--- src/rtl/rpi_frame_pkg.sv ---
// rtl/rpi_frame_pkg.sv - shared constants and FSM state type for the Pi frame receiver
package rpi_frame_pkg;

   localparam int         FRAME_BYTES       = 8;
   localparam logic [7:0] SYNC_BYTE_DEFAULT = 8'hA5;

   typedef enum logic [1:0] {
      HUNT = 2'd0,
      DATA = 2'd1,
      CSUM = 2'd2
   } rx_state_e;

endpackage

--- src/rtl/rpi_strobe_sync.sv ---
// rtl/rpi_strobe_sync.sv - two-flop synchroniser for Pi strobe/data with strobe falling-edge detect
module rpi_strobe_sync (
   input  logic       clk_100mhz,
   input  logic       rst_n,
   input  logic       write_strobe_i,
   input  logic [7:0] rpi_io_i,
   output logic       byte_stb,
   output logic [7:0] byte_data
);

   // [0],[1] are the sync stages, [2] is the delayed copy; all reset high so no edge after reset
   logic [2:0] strb_q;
   logic [7:0] data_s1_q;
   logic [7:0] data_s2_q;

   always_ff @(posedge clk_100mhz or negedge rst_n) begin
      if (!rst_n) begin
         strb_q    <= 3'b111;
         data_s1_q <= 8'h00;
         data_s2_q <= 8'h00;
      end else begin
         strb_q    <= {strb_q[1:0], write_strobe_i};
         data_s1_q <= rpi_io_i;
         data_s2_q <= data_s1_q;
      end
   end

   assign byte_stb  = !strb_q[1] && strb_q[2];
   assign byte_data = data_s2_q;

endmodule

--- src/rtl/rpi_frame_rx.sv ---
// rtl/rpi_frame_rx.sv - Pi parallel-bus frame receiver: sync, hunt/assemble, valid/ready output, sticky errors
// Define RPI_FRAME_RX_CHECKSUM_EN to append and verify an XOR checksum byte after the 8 data bytes.
module rpi_frame_rx
   import rpi_frame_pkg::*;
#(
   parameter logic [7:0] SYNC_BYTE    = SYNC_BYTE_DEFAULT,
   parameter int         IDLE_TIMEOUT = 100000
) (
   input  logic        clk_100mhz,
   input  logic        rst_n,
   input  logic [7:0]  RPI_IO,
   input  logic        write_strobe,
   output logic [63:0] frame_data,
   output logic        frame_valid,
   input  logic        frame_ready,
   input  logic        err_clear,
   output logic        err_checksum,
   output logic        err_timeout,
   output logic        err_overflow
);

   localparam int                IDLE_W   = $clog2(IDLE_TIMEOUT + 1);
   localparam logic [IDLE_W-1:0] IDLE_LIM = IDLE_W'(IDLE_TIMEOUT);

   logic        byte_stb;
   logic [7:0]  byte_data;

   rx_state_e                  state_q, state_d;
   logic [2:0]                 idx_q, idx_d;
   logic [FRAME_BYTES*8-1:0]   asm_q, asm_d;
   logic [IDLE_W-1:0]          idle_q, idle_d;
   logic [63:0]                fdata_q, fdata_d;
   logic                       fvalid_q, fvalid_d;
   logic                       err_to_q, err_to_d;
   logic                       err_ov_q, err_ov_d;
   logic                       done, load, to_set;
   logic [63:0]                done_data;
`ifdef RPI_FRAME_RX_CHECKSUM_EN
   logic [7:0]                 acc_q, acc_d;
   logic                       err_ck_q, err_ck_d;
   logic                       ck_set;
`endif

   rpi_strobe_sync u_sync (
      .clk_100mhz     (clk_100mhz),
      .rst_n          (rst_n),
      .write_strobe_i (write_strobe),
      .rpi_io_i       (RPI_IO),
      .byte_stb       (byte_stb),
      .byte_data      (byte_data)
   );

   always_comb begin
      state_d   = state_q;
      idx_d     = idx_q;
      asm_d     = asm_q;
      done      = 1'b0;
      done_data = asm_q;
      to_set    = 1'b0;
`ifdef RPI_FRAME_RX_CHECKSUM_EN
      acc_d     = acc_q;
      ck_set    = 1'b0;
`endif
      idle_d = byte_stb ? '0 : ((idle_q == IDLE_LIM) ? idle_q : idle_q + 1'b1);

      if (byte_stb) begin
         case (state_q)
            HUNT: begin
               if (byte_data == SYNC_BYTE) begin
                  state_d = DATA;
                  idx_d   = 3'd0;
`ifdef RPI_FRAME_RX_CHECKSUM_EN
                  acc_d   = 8'h00;
`endif
               end
            end
            DATA: begin
               asm_d[{idx_q, 3'b000} +: 8] = byte_data;
               idx_d = idx_q + 3'd1;
`ifdef RPI_FRAME_RX_CHECKSUM_EN
               acc_d = acc_q ^ byte_data;
               if (idx_q == 3'd7) state_d = CSUM;
`else
               if (idx_q == 3'd7) begin
                  state_d   = HUNT;
                  done      = 1'b1;
                  done_data = asm_d;
               end
`endif
            end
`ifdef RPI_FRAME_RX_CHECKSUM_EN
            CSUM: begin
               state_d = HUNT;
               if (byte_data == acc_q) done   = 1'b1;
               else                    ck_set = 1'b1;
            end
`endif
            default: state_d = HUNT;
         endcase
      end else if (state_q != HUNT && idle_q == IDLE_LIM) begin
         state_d = HUNT;
         to_set  = 1'b1;
      end

      // A completing frame may load in the same cycle the held one drains
      load     = done && (!fvalid_q || frame_ready);
      fvalid_d = (fvalid_q && !frame_ready) || load;
      fdata_d  = load ? done_data : fdata_q;
      err_to_d = (err_to_q && !err_clear) || to_set;
      err_ov_d = (err_ov_q && !err_clear) || (done && !load);
`ifdef RPI_FRAME_RX_CHECKSUM_EN
      err_ck_d = (err_ck_q && !err_clear) || ck_set;
`endif
   end

   always_ff @(posedge clk_100mhz or negedge rst_n) begin
      if (!rst_n) begin
         state_q  <= HUNT;
         idx_q    <= 3'd0;
         asm_q    <= '0;
         idle_q   <= '0;
         fdata_q  <= 64'h0;
         fvalid_q <= 1'b0;
         err_to_q <= 1'b0;
         err_ov_q <= 1'b0;
      end else begin
         state_q  <= state_d;
         idx_q    <= idx_d;
         asm_q    <= asm_d;
         idle_q   <= idle_d;
         fdata_q  <= fdata_d;
         fvalid_q <= fvalid_d;
         err_to_q <= err_to_d;
         err_ov_q <= err_ov_d;
      end
   end

`ifdef RPI_FRAME_RX_CHECKSUM_EN
   always_ff @(posedge clk_100mhz or negedge rst_n) begin
      if (!rst_n) begin
         acc_q    <= 8'h00;
         err_ck_q <= 1'b0;
      end else begin
         acc_q    <= acc_d;
         err_ck_q <= err_ck_d;
      end
   end
   assign err_checksum = err_ck_q;
`else
   assign err_checksum = 1'b0;
`endif

   assign frame_data   = fdata_q;
   assign frame_valid  = fvalid_q;
   assign err_timeout  = err_to_q;
   assign err_overflow = err_ov_q;

endmodule

--- config.mk ---
export PLATFORM = asap7
export DESIGN_NAME = rpi_frame_rx
export DESIGN_NICKNAME = d
export VERILOG_FILES = /design/src/rtl/rpi_frame_pkg.sv /design/src/rtl/rpi_strobe_sync.sv /design/src/rtl/rpi_frame_rx.sv
export SDC_FILE = /design/constraint.sdc
export NUM_CORES = 1
export LEC_CHECK = 0
export BUFFER_PORTS_ARGS = -buffer_cell BUFx4_ASAP7_75t_R
export CAP_MARGIN = 25
export CORE_UTILIZATION = 53
export CORNER = WC
export CTS_CLUSTER_SIZE = 16
export DETAILED_ROUTE_END_ITERATION = 12
export GPL_ROUTABILITY_DRIVEN = 0
export HOLD_SLACK_MARGIN = 5.0
export PLACE_DENSITY_LB_ADDON = 0.12
export SYNTH_ARGS = -nofsm -noshare
export SYNTH_HDL_FRONTEND = slang
export SYNTH_HIERARCHICAL = 1
export SYNTH_MINIMUM_KEEP_SIZE = 0
export SYNTH_SLANG_ARGS = --single-unit
--- constraint.sdc ---
# times in ps, capacitances in fF
create_clock -name clk_100mhz -period 420 [get_ports clk_100mhz]
set_input_delay 84 -clock clk_100mhz [delete_from_list [all_inputs] [get_ports clk_100mhz]]
set_output_delay 84 -clock clk_100mhz [all_outputs]
set_load 5 [all_outputs]
==> results summary, run 1 <==
The routed design uses 943 um of M3 wire. The top metal layer carrying routed signals is M5. Hold is met by 20.8 ps. The area fraction in compound gates after synthesis is 0.148. TritonCTS built the clock tree.

The worst min-delay path endpoint is u_sync/data_s1_q[1]. The power density over the cells came out at 5220 nW/um^2. The total CTS buffers came out at 17. The worst setup path is captured at a flip-flop. The part of the cycle the worst path needs came out at 0.972. The fraction of the mapped netlist area in simple logic gates came out at 0.168. The final period demand of the worst path is between 400 and 500 ps. The upper clock frequency limit is about 2.5 GHz. The post-synthesis async set-or-reset flop share came out at 1.00. The reported leakage power came out at roughly 1500 nW.

The clock latency of the later-clocked register in the worst-skew pair is around 130 ps. The post-detailed-routing wire length came out at 1830 um. The cell with the most instances after synthesis is DFFASRHQNx1. The peak supply drop is 3060 uV. The slowest stage of the critical path belongs to the cell DFFASRHQNx1. The die is 16.0 um tall. The repair_antennas step left the layout with diodes totalling 0. The share of synthesized area in the top cell type comes to 0.596. For this configuration, the core starts out at a cell density of 0.540.

Relative to the synthesized area, the layout overhead comes to 25.3%. The maximum fanout along the worst path came out at 10. The final layout net count is 942.

The number of unique standard cell types used by synthesis came out at 34. The relative slew slack is 0.571. The layout cell share with drive strength beyond 1 is 0.350. The post-synthesis sequential element count came out at 163. The adder and majority cell fraction of the synthesized area is 0. The flow ran to the end, and the final reports show no timing, DRC or antenna violations. The wire-length estimate of the detail-placed layout is 1260 um.

The via count of the first global-routing pass came out at 6,169. By startpoint and endpoint, the worst setup path is classified as reg -> reg. The antenna violation net count after detailed routing came out at 0. The die extent in x came out at 16.0 um. Across all register-to-register paths, the minimum setup slack is 12 ps. The worst setup slack after layout came out at 11.9 ps. By area, the combinational part of the netlist is dominated by simple AND/OR/NAND/NOR gates. The critical path launch point type is a flip-flop. The area of the mapped netlist is 104 sq um. The number of I/O port buffers is 79. The I/O pin total is between 80 and 90. The number of failing hold endpoints at the final stage is 0. Grouping stages by cell kind, the critical path spends the most delay in simple AND/OR/NAND/NOR gates. The main flop type after synthesis is DFFASRHQNx1. The core box area is 192 sq um. The first-pass GRT wire length came out at 3010 um. The total iterations of the first detailed-routing run is 4. The total clock sinks is 163. DFFASRHQNx1 takes more of the synthesized area than any other cell. The critical path goes through INVx4 > NOR2x2 > INVx3 > OR4x1 > BUFx2 > OR3x1 > OAI21x1 > BUFx2.

The global-route usage over all layers came out at 0.0900. The critical path contains buffers and inverters numbering 4 combined. The class of the worst hold path is in -> reg. The clock skew after layout is around 8.7 ps. Max-cap violations in this run came to 0. In this run the critical register-to-register path is launched from u_sync/strb_q[1]. The endpoint identified for the worst register-to-register timing path is err_overflow. By instance count, the cell type seen most on the critical path is BUFx2. The data arrival time of the critical path came out at between 400 and 500 ps. Entering global routing, the biggest net connects 50 pins. The worst setup slack before clock tree synthesis came out at 21.9 ps.

The count of cells along the worst register-to-register path came out at 8. The number of instances in the synthesized netlist came out at 641. After detailed routing, the number of remaining DRC violations is 0.

For this run, the slowest stage of the critical path takes between 90 and 100 ps. The detailed router's first-iteration violation count came out at between 100 and 150. The clock-pin slew reported for the worst setup and hold paths after clock tree synthesis came out at 26 ps.

The cell at the root of the clock tree is BUFx4. In the final routing, the length of wire on M2 measures 673 um. The total M4 wirelength after detailed routing came out at 168 um. The final global-route overflow total came out at 0.

Detailed routing inserted a total of 6,572 vias. The clock passes through at most 2 buffers. The H-tree generated during clock tree synthesis spans 4 levels. For the pin with the worst max-slew slack, the measured transition is 137 ps. The worst hold path stage count is 3. In this run the most critical hold path is launched from RPI_IO[1]. The data required time at the worst endpoint came out at 511 ps. In this run the mean area of a mapped cell was 0.162 sq um. For this run, the register share of the synthesized area comes to 0.596. The commonest cells after synthesis are DFFASRHQNx1 (163), INVx1 (96), AND2x2 (68), NAND2x1 (60), OA21x2 (59).

The post-synthesis xor/xnor area fraction came out at 0.00619. The number of slew-limit violations in the final report is 0. The count of final setup violators came out at 0. The floorplan row count is 51.

The die covers 255 sq um. The average routed wire per standard cell is about 1.8 um. After synthesis, the cell types taking the most area are DFFASRHQNx1 (60%), AOI21x1 (6.5%), OA21x2 (5.8%). The final-layout fill cell count came out at 986. The routed via count divided by cell count came out at 6.30.

The synthesis warning total came out at 33.
tightest hold or removal path, cell delays in order:
cell   delay (ps)
BUFx2          23
BUFx4          37
BUFx2          28
layout by cell type (no fill, tap or decap), drive strengths merged, types with 2 or more instances in the layout:
cell       instances
AND2              68
AND3              11
AND5               3
AO21              14
AOI21             58
BUF              171
CKINVDC            3
DFFASRHQN        163
INV              108
NAND2             60
NAND3              2
NOR2              10
OA21              59
OAI21              7
OR2                5
OR3                8
OR4               12
OR5                7
TIEHI            163
XOR2               4
how the worst max path moves through the flow:
stage	from	depth (start not counted)	slack, ps	end
2_1_floorplan	idx_q[1]	6	-1	frame_data[59]
3_3_place_gp	u_sync/strb_q[1]	7	29	frame_data[3]
3_5_place_dp	u_sync/strb_q[1]	7	22	idx_q[2]
4_1_cts	frame_valid	3	2	frame_valid
5_1_grt	frame_valid	3	-0.3	frame_valid
6_report	u_sync/strb_q[1]	8	12	err_overflow
per-layer routing:
layer	up-vias	global-route usage
M1	2424	-
M2	3723	0.206
M3	371	0.187
M4	54	0.0269
M5	0	0.0224
M6	0	0
M7	-	0
flip-flops by register name, indices dropped and copies added (netlist names):
signal and count:
idle_q 17, idx_q 3, u_sync/strb_q 3, u_sync/byte_data 8
u_sync/data_s1_q 8, frame_valid 1, state_q 1, asm_q 56
err_timeout 1, frame_data 64, err_overflow 1
power breakdown:
| part | internal [W] | switching (W) |
|---|---|---|
| Clock | 0.000164 | 0.000151 |
| Sequential | 0.000276 | 0.0000117 |
| Combinational | 0.0000332 | 0.0000417 |
| Total | 0.000473 | 0.000204 |
kinds of logic after synthesis:
kind of cell,count (synthesis)
DFF,163
and+or+nand+nor,188
xor gates and xnor gates,4
other,3
AOI/OAI and AO/OA,141
buffers and inverters,142
timing repair:
item	CTS	global route
setup buffers	0	1
hold buffers	26	1
setup endpoints to repair	0	1
hold endpoints to repair	68	4
layout make-up:
class,instances,area [sq um],share of cell area
sequential,163,61.8,0.476
timing repair buffer,152,14.4,0.111
inverter,98,4.36,0.0336
clock buffer,19,3.78,0.0291
clock inverter,13,2.03,0.0156
tie,164,7.17,0.0552
multi-input combinational,333,33.3,0.257
tap,102,2.97,0.0229
per-stage QoR:
stage / instances / utilization / TNS [ps] / power (W) / cell area [sq um]
final: 1044 / 0.677 / 0 / 0.000678 / 130
after global routing: 1044 / 0.677 / -0.323 / 0.000698 / 130
after CTS: 1042 / 0.676 / 0 / 0.000681 / 130
after detailed placement: 984 / 0.636 / 0 / 0.000366 / 122
after global placement: 984 / 0.636 / 0 / 0.000364 / 122
after floorplan: 802 / - / -3.78 / 0.000343 / 111
(Power assumes the default switching activity.)
==> run 2, diff against run 1 <==
ABC_AREA = 1   (was unset)
CORE_UTILIZATION = 54   (was 53)
==> run 2 against run 1 <==
Combinational power decreased by 31%. Synthesized area increased by 4.1%. Global-route usage decreased by 0.29 points. Via count about the same. Design area increased by 1.8%. Clock power decreased by 3%.
==> results summary, run 2 <==
The run finished with clean final reports. The number of failing hold endpoints at the final stage was 0 (unchanged). In the layout the commonest cells are DFFASRHQNx1 (169), TIEHIx1 (169), INVx1 (149), NOR2x1 (122), AO21x1 (91). The die extent in x came out at 16.1 um (+0.93%). The floorplan die area is 260 sq um (+1.9%).

The number of placed instances with taps included is 1,060 (+7.7%). The post-synthesis sequential element count is 169 (+3.7%). The post-layout instance count excluding filler cells is 1,117 (+7.0%). The maximum number of pins on one net before global-route repair is 52 (+4.0%).

Setup repair after global routing left no endpoint under its margin. The count of cells along the worst register-to-register path is 9 (+1). The first-pass GRT wire length came to 2920 um (-3.1%). The critical path start-end classification is reg -> reg. The clock skew after layout is 8.16 ps (-0.581 ps).

The sequential-to-total area share from yosys stat is 0.594 (-0.00220). The clock-pin slew reported for the worst setup and hold paths after clock tree synthesis is 25 ps (about the same). The die outline height is 16.1 um (+0.93%). On the critical path, the stage with the largest delay is an instance of DFFASRHQNx1. The buffer levels on the longest clock path came to 2 (unchanged). The relative slew slack is 0.622 (+0.0512).

The detailed router's first-iteration violation count came out at 163 (+61%). The final layout net count is 1,013 (+7.5%). The number of unique standard cell types used by synthesis is 28 (-18%). The total clock sinks is 169 (+3.7%). The slack of the worst reg-to-reg path came out at 17 ps (+6 ps). The maximum single-stage delay on the critical path is 105 ps (+7 ps). The post-synthesis async set-or-reset flop share is 1.00 (unchanged). The final global-route overflow total is 0 (unchanged). The critical path goes through INVx4 > NOR2x2 > NAND2x2 > BUFx3 > INVx1 > AND3x1 > BUFx6f > NOR2x1 > AO21x1. The post-layout total power is 0.000619 W (-8.7%).

The antenna diode count came out at 0 (unchanged). In this run the worst hold path is classified as in -> reg. The total buffers and inverters traversed by the critical path was 4 (unchanged).

The floorplan row count came out at 52 (+2.0%). The DRC violation count after routing is 0 (unchanged). The via count of the first global-routing pass came out at 6,117 (-0.84%). The count of max-cap constraint violations is 0 (unchanged).

In this run the critical register-to-register path is launched from u_sync/strb_q[1]. The upper clock frequency limit came to 2.48 GHz (+1.4%). By area the synthesized netlist is led by DFFASRHQNx1 (59%), NOR2x1 (9.9%), AO21x1 (7.4%).

The final standard cell utilization of the core came to 0.668 (-0.00864). The reported leakage power is 1450 nW (-3.6%). Counting instances in the post-synthesis netlist gives the leading cell types as DFFASRHQNx1 (169), INVx1 (149), NOR2x1 (122), AO21x1 (91), NAND2x1 (43). The nature of the critical path endpoint is a flip-flop. The total M4 wirelength after detailed routing is 149 um (-11%). The data arrival time of the critical path came to 494 ps (-5 ps).

The main flop type after synthesis is DFFASRHQNx1. The number of I/O port buffers came out at 79 (unchanged). The final-layout fill cell count was 1,080 (+9.5%). The layout cell share with drive strength beyond 1 was 0.224 (-0.126). The final total negative setup slack is 0 ps (unchanged).

The area share of the largest cell type after synthesis came out at 0.594 (-0.00220). The total CTS buffers is 17 (unchanged). The overall via count from detail_route is 6,573 (+0.015%). The count of final setup violators was 0 (unchanged). The area of the mapped netlist came to 108 sq um (+4.1%). The wire length the detailed router placed on M2 came out at 687 um (+2.1%). The flip-flop count of the largest register after layout is 64 (unchanged). The I/O pin total is 81 (unchanged). The peak supply drop is 2360 uV (-23%). The data required time at the worst endpoint came out at 512 ps (about the same).

The routed via count divided by cell count is 5.88 (-6.5%). The most common cell in the synthesized netlist is DFFASRHQNx1. The part of the cycle the worst path needs is 0.958 (-0.0133). The mean cell area of the mapped netlist came out at 0.151 sq um (-6.4%).

The average routed wire per standard cell is 1.58 um (-9.7%). The cell sitting at the root of the clock tree is a BUFx4. The TritonCTS clock tree is built. The actual slew at the worst max-slew pin came out at 121 ps (-16.4 ps). The start point of the worst hold path is RPI_IO[7]. The final period demand of the worst path is 403 ps (-5.58 ps). The number of slew-limit violations in the final report came out at 0 (unchanged). From synthesis to final layout, the design area changed by 22.6%. The total cell area at the placement stage came out at 125 sq um (+2.7%). The core box area came out at 198 sq um (+3.1%).

The CTS H-tree depth came out at 4 (unchanged). The clock latency of the later-clocked register in the worst-skew pair came out at 125 ps (about the same). The starting utilization of the core area is 0.545 (+0.00481). The biggest area contributor in the post-synthesis netlist is DFFASRHQNx1.

The number of instances in the synthesized netlist came out at 713 (+11%). The final design instance area without fill came out at 132 sq um (+1.8%). The path with the worst hold slack has its endpoint at u_sync/data_s1_q[7]. The post-detailed-placement half-perimeter wirelength came to 1220 um (-3.4%). The M3 wire length was 888 um (-5.8%). Broken down by cell family, the worst path's largest delay share belongs to buffers and inverters. The path length in cells of the critical path is 9 (+1).

The synthesis warning total is 33 (unchanged). The maximum fanout along the worst path came to 17 (+7). The endpoint identified for the worst register-to-register timing path is asm_q[24].

The antenna violation net count after detailed routing came to 0 (unchanged). The post-detailed-routing wire length came out at 1770 um (-3.3%). The power density over the cells is 4680 nW/um^2 (-10%).

The worst hold path stage count came out at 3 (unchanged). The worst setup path is launched from a flip-flop. The global-route usage over all layers is 0.0871 (-0.00292).

The total iterations of the first detailed-routing run came out at 4 (unchanged).
## run 2: cell count changes after synthesis, sizes merged, moves of 3 or more
cell,delta
BUF,-14
AND5,-3
AOI21,-51
OA21,-31
XOR2,-4
INV,+54
OR4,-12
DFFASRHQN,+6
AND2,-58
NOR2,+115
OR5,-7
NAND2,-15
AO21,+92
OR2,-3
## run 2: kinds of logic (layout without fill, tap and decap cells)
| logic type | Yosys count | after routing | share of synthesized area |
|---|---|---|---|
| other | 3 | 170 | 0.00122 |
| DFF | 169 | 169 | 0.594 |
| AOI/OAI and AO/OA | 149 | 149 | 0.131 |
| and+or+nand+nor | 210 | 210 | 0.177 |
| buffers and inverters | 182 | 315 | 0.0972 |
## run 2: tightest hold or removal path, cell delays in order
cell and delay [ps]:
BUFx2 23, BUFx4 37, BUFx2 28
## run 2: routing by layer
metal,track usage,vias up,share of wire
M1,-,2551,-
M2,0.206,3645,0.39
M3,0.173,322,0.50
M4,0.0287,55,0.084
M5,0.0223,0,0.025
M6,0,0,0
M7,0,-,0
## run 2: power by group
group	leakage (nW)	switching (W)	internal, W
registers	374	0.00000431	0.000258
logic	975	0.0000348	0.0000167
clock network	96.8	0.000144	0.000160
## run 2: how the worst max path moves through the flow
stage | start | end | slack [ps]
global placement | idx_q[0] | frame_data[54] | 23
finish | u_sync/strb_q[1] | asm_q[24] | 17
global route | u_sync/strb_q[1] | idx_q[2] | 4
floorplan | u_sync/strb_q[1] | frame_data[24] | -6
CTS | idx_q[0] | frame_data[49] | 7
detailed placement | idx_q[0] | frame_data[55] | 11
## run 2: metrics by stage
step | hold WS, ps | worst slack [ps]
after global placement | 67.3 | 22.6
final | 22.1 | 17.5
after detailed placement | 67.9 | 11.4
after global routing | 13.1 | 3.65
after CTS | 18.9 | 6.54
after floorplan | 41.2 | -6.05
## run 2: layout make-up
class | instances | area, sq um | share of cell area
sequential | 169 | 64.1 | 0.485
multi-input combinational | 359 | 33.2 | 0.251
timing repair buffer | 131 | 12.8 | 0.0967
tie | 170 | 7.44 | 0.0562
inverter | 152 | 6.74 | 0.0509
clock buffer | 20 | 3.82 | 0.0289
tap | 104 | 3.03 | 0.0229
clock inverter | 12 | 1.12 | 0.00849
## run 2: what timing repair did
action / 4_1_cts / 5_1_grt
hold buffers: 24 / 0
setup buffers: 0 / 1
endpoints found under the setup margin: 0 / 20
endpoints found under the hold margin: 65 / 0
==> run 3, diff against run 2 <==
ABC_AREA = unset   (was 1)
BUFFER_PORTS_ARGS = unset   (was -buffer_cell BUFx4_ASAP7_75t_R)
CORE_UTILIZATION = 58   (was 54)
CTS_BUF_LIST = BUFx4_ASAP7_75t_R   (was unset)
DONT_BUFFER_PORTS = 1   (was unset)
==> run 3 against run 2 <==
Clock-buffer cell count decreased by 1. Non-clock buffer count decreased by 52. Hold slack got worse by 1.5 ps. Clock power decreased by 37%. Maximum frequency decreased by 1.1%. Sequential power increased by 8.7%. Critical endpoint is now frame_data[53].
==> results summary, run 3 (synthesis results as in run 1) <==
The total clock sinks is 163 (-3.6%). The critical path goes through INVx4 > NOR2x2 > INVx4 > OR5x1 > BUFx10 > AND2x2 > AOI21x1. The detailed router's first-iteration violation count was 149 (-8.6%). Among the stages of the critical path, the cell type that occurs most often is INVx4. The critical path start-end classification is reg -> reg.

The count of max-cap constraint violations is 0 (unchanged). The number of slew-limit violations in the final report is 0 (unchanged). The post-detailed-placement half-perimeter wirelength is 1140 um (-6.5%). The average routed wire per standard cell was 1.78 um (+13%). The total buffers and inverters traversed by the critical path came out at 3 (-1). The final design instance area without fill is 120 sq um (-9.3%). The actual slew at the worst max-slew pin came to 172 ps (+51.0 ps). The final worst hold slack is 20.6 ps (-1.48 ps). The data arrival time of the critical path is 486 ps (-8 ps).

The maximum number of pins on one net before global-route repair was 164 (+220%). The relative slew slack came to 0.463 (-0.159). The maximum fanout along the worst path is 35 (+18). The total iterations of the first detailed-routing run was 3 (-1). The floorplan die area is 236 sq um (-9.3%).

The data required time at the worst endpoint came out at 499 ps (-13 ps). The routed via count divided by cell count came to 6.34 (+7.7%). The most critical setup path has its startpoint at u_sync/strb_q[1]. The clock-pin slew reported for the worst setup and hold paths after clock tree synthesis was 38 ps (+13 ps). The post-layout total power was 0.000554 W (-11%). TritonCTS built the clock tree.

The maximum single-stage delay on the critical path came to 103 ps (-2 ps). The peak supply drop was 2110 uV (-11%). The final total negative setup slack was 0 ps (unchanged). The overall via count from detail_route came out at 6,120 (-6.9%). The via count of the first global-routing pass is 5,655 (-7.6%). The class of the worst hold path is in -> reg. The worst setup path is launched from a flip-flop. The flip-flop count of the largest register after layout came out at 64 (unchanged). The CTS H-tree depth came out at 4 (unchanged).

The die outline height was 15.4 um (-4.7%). Grouping stages by cell kind, the critical path spends the most delay in simple AND/OR/NAND/NOR gates. The signed area change from the synthesized netlist to the final layout is 15.7%. The number of failing hold endpoints at the final stage came out at 0 (unchanged). The starting utilization of the core area was 0.587 (+0.0423). STA classifies the critical path endpoint as a flip-flop. The global-route usage over all layers came out at 0.0933 (+0.00620). The total CTS buffers is 17 (unchanged). The library cells used most frequently in the layout, excluding fill and tap cells, are DFFASRHQNx1 (163), TIEHIx1 (163), INVx1 (96), AND2x2 (68). The layout cell share with drive strength beyond 1 came out at 0.296 (+0.0720).

The post-CTS repair timing setup buffer count is 0 (unchanged). The count of final setup violators is 0 (unchanged). The core box area came out at 176 sq um (-11%).

The antenna diode count was 0 (unchanged). The highest-delay cell along the critical path is DFFASRHQNx1. CTS placed an instance of BUFx4 at the clock tree root. The I/O pin total is 81 (unchanged). The number of I/O port buffers came out at 0 (-100%). The start point of the worst hold path is RPI_IO[6].

The reported leakage power is 1260 nW (-13%). The first-pass GRT wire length is 2790 um (-4.3%). The power density over the cells came to 4620 nW/um^2 (-1.4%). The upper clock frequency limit came out at 2.46 GHz (-1.1%). The die extent in x came out at 15.4 um (-4.7%).

The total cell area at the placement stage came to 113 sq um (-9.7%). The final global-route overflow total came to 0 (unchanged). The antenna violation net count after detailed routing is 0 (unchanged). The DRC violation count after routing is 0 (unchanged). Setup repair after global routing could not meet its margin everywhere. The buffer levels on the longest clock path was 2 (unchanged). The final period demand of the worst path is 407 ps (+4.64 ps). The final layout net count is 869 (-14%). The clock latency of the later-clocked register in the worst-skew pair came out at 111 ps (-14 ps). The part of the cycle the worst path needs came out at 0.969 (+0.0110). The post-detailed-routing wire length came out at 1720 um (-2.5%). The startpoint identified for the worst register-to-register timing path is u_sync/strb_q[1]. The clock skew after layout came out at 8.13 ps (-0.0305 ps). The flow ran to the end, and the final reports show no timing, DRC or antenna violations.

The floorplan row count is 49 (-5.8%).
## run 3: power by group
group / internal [W] / switching [W]
combinational: 0.0000335 / 0.0000407
sequential: 0.000274 / 0.0000116
clock: 0.0000717 / 0.000121
## run 3: path summary, 6_finish.rpt
| kind | to | slack (ps) | cells after the start |
|---|---|---|---|
| setup / recovery | frame_data[53] | 13 | 7 |
| hold / removal | u_sync/data_s1_q[6] | 21 | 3 |
| setup reg to reg | frame_data[53] | 13 | 7 |
| hold reg to reg | u_sync/byte_data[1] | 62 | 1 |
| max in group asynchronous | u_sync/byte_data[1] | 209 | 5 |
| min in group asynchronous | idle_q[14] | 24 | 3 |
## run 3: cell type report
cell class	count	area, sq um
clock inverters	12	0.860
fillers	942	56.5
well taps	98	2.86
flip-flops and latches	163	61.8
repair buffers	79	7.52
inverters	98	4.37
tie cells	164	7.17
multi-input cells	333	33.4
clock buffers	19	1.94
## run 3: worst min-delay path, stage by stage
cell and delay (ps):
BUFx2 23, BUFx2 26, BUFx2 26
## run 3: metrics by stage
step | worst slack [ps] | utilization | instances
after floorplan | -0.964 | - | 802
after global placement | 19.7 | 0.641 | 894
after detailed placement | 13.0 | 0.641 | 894
after CTS | 8.13 | 0.672 | 961
after global routing | 0.0887 | 0.680 | 966
final | 12.8 | 0.680 | 966
## run 3: per-layer routing
layer / wire (um) / global-route usage
M2: 628 / 0.220
M3: 873 / 0.186
M4: 170 / 0.0283
M5: 51 / 0.0276
M6: 0 / 0
M7: 0 / 0
## run 3: what timing repair did
action                                  in CTS  in global routing
endpoints found under the setup margin       0                 24
hold buffers                                36                  3
endpoints found under the hold margin      175                 49
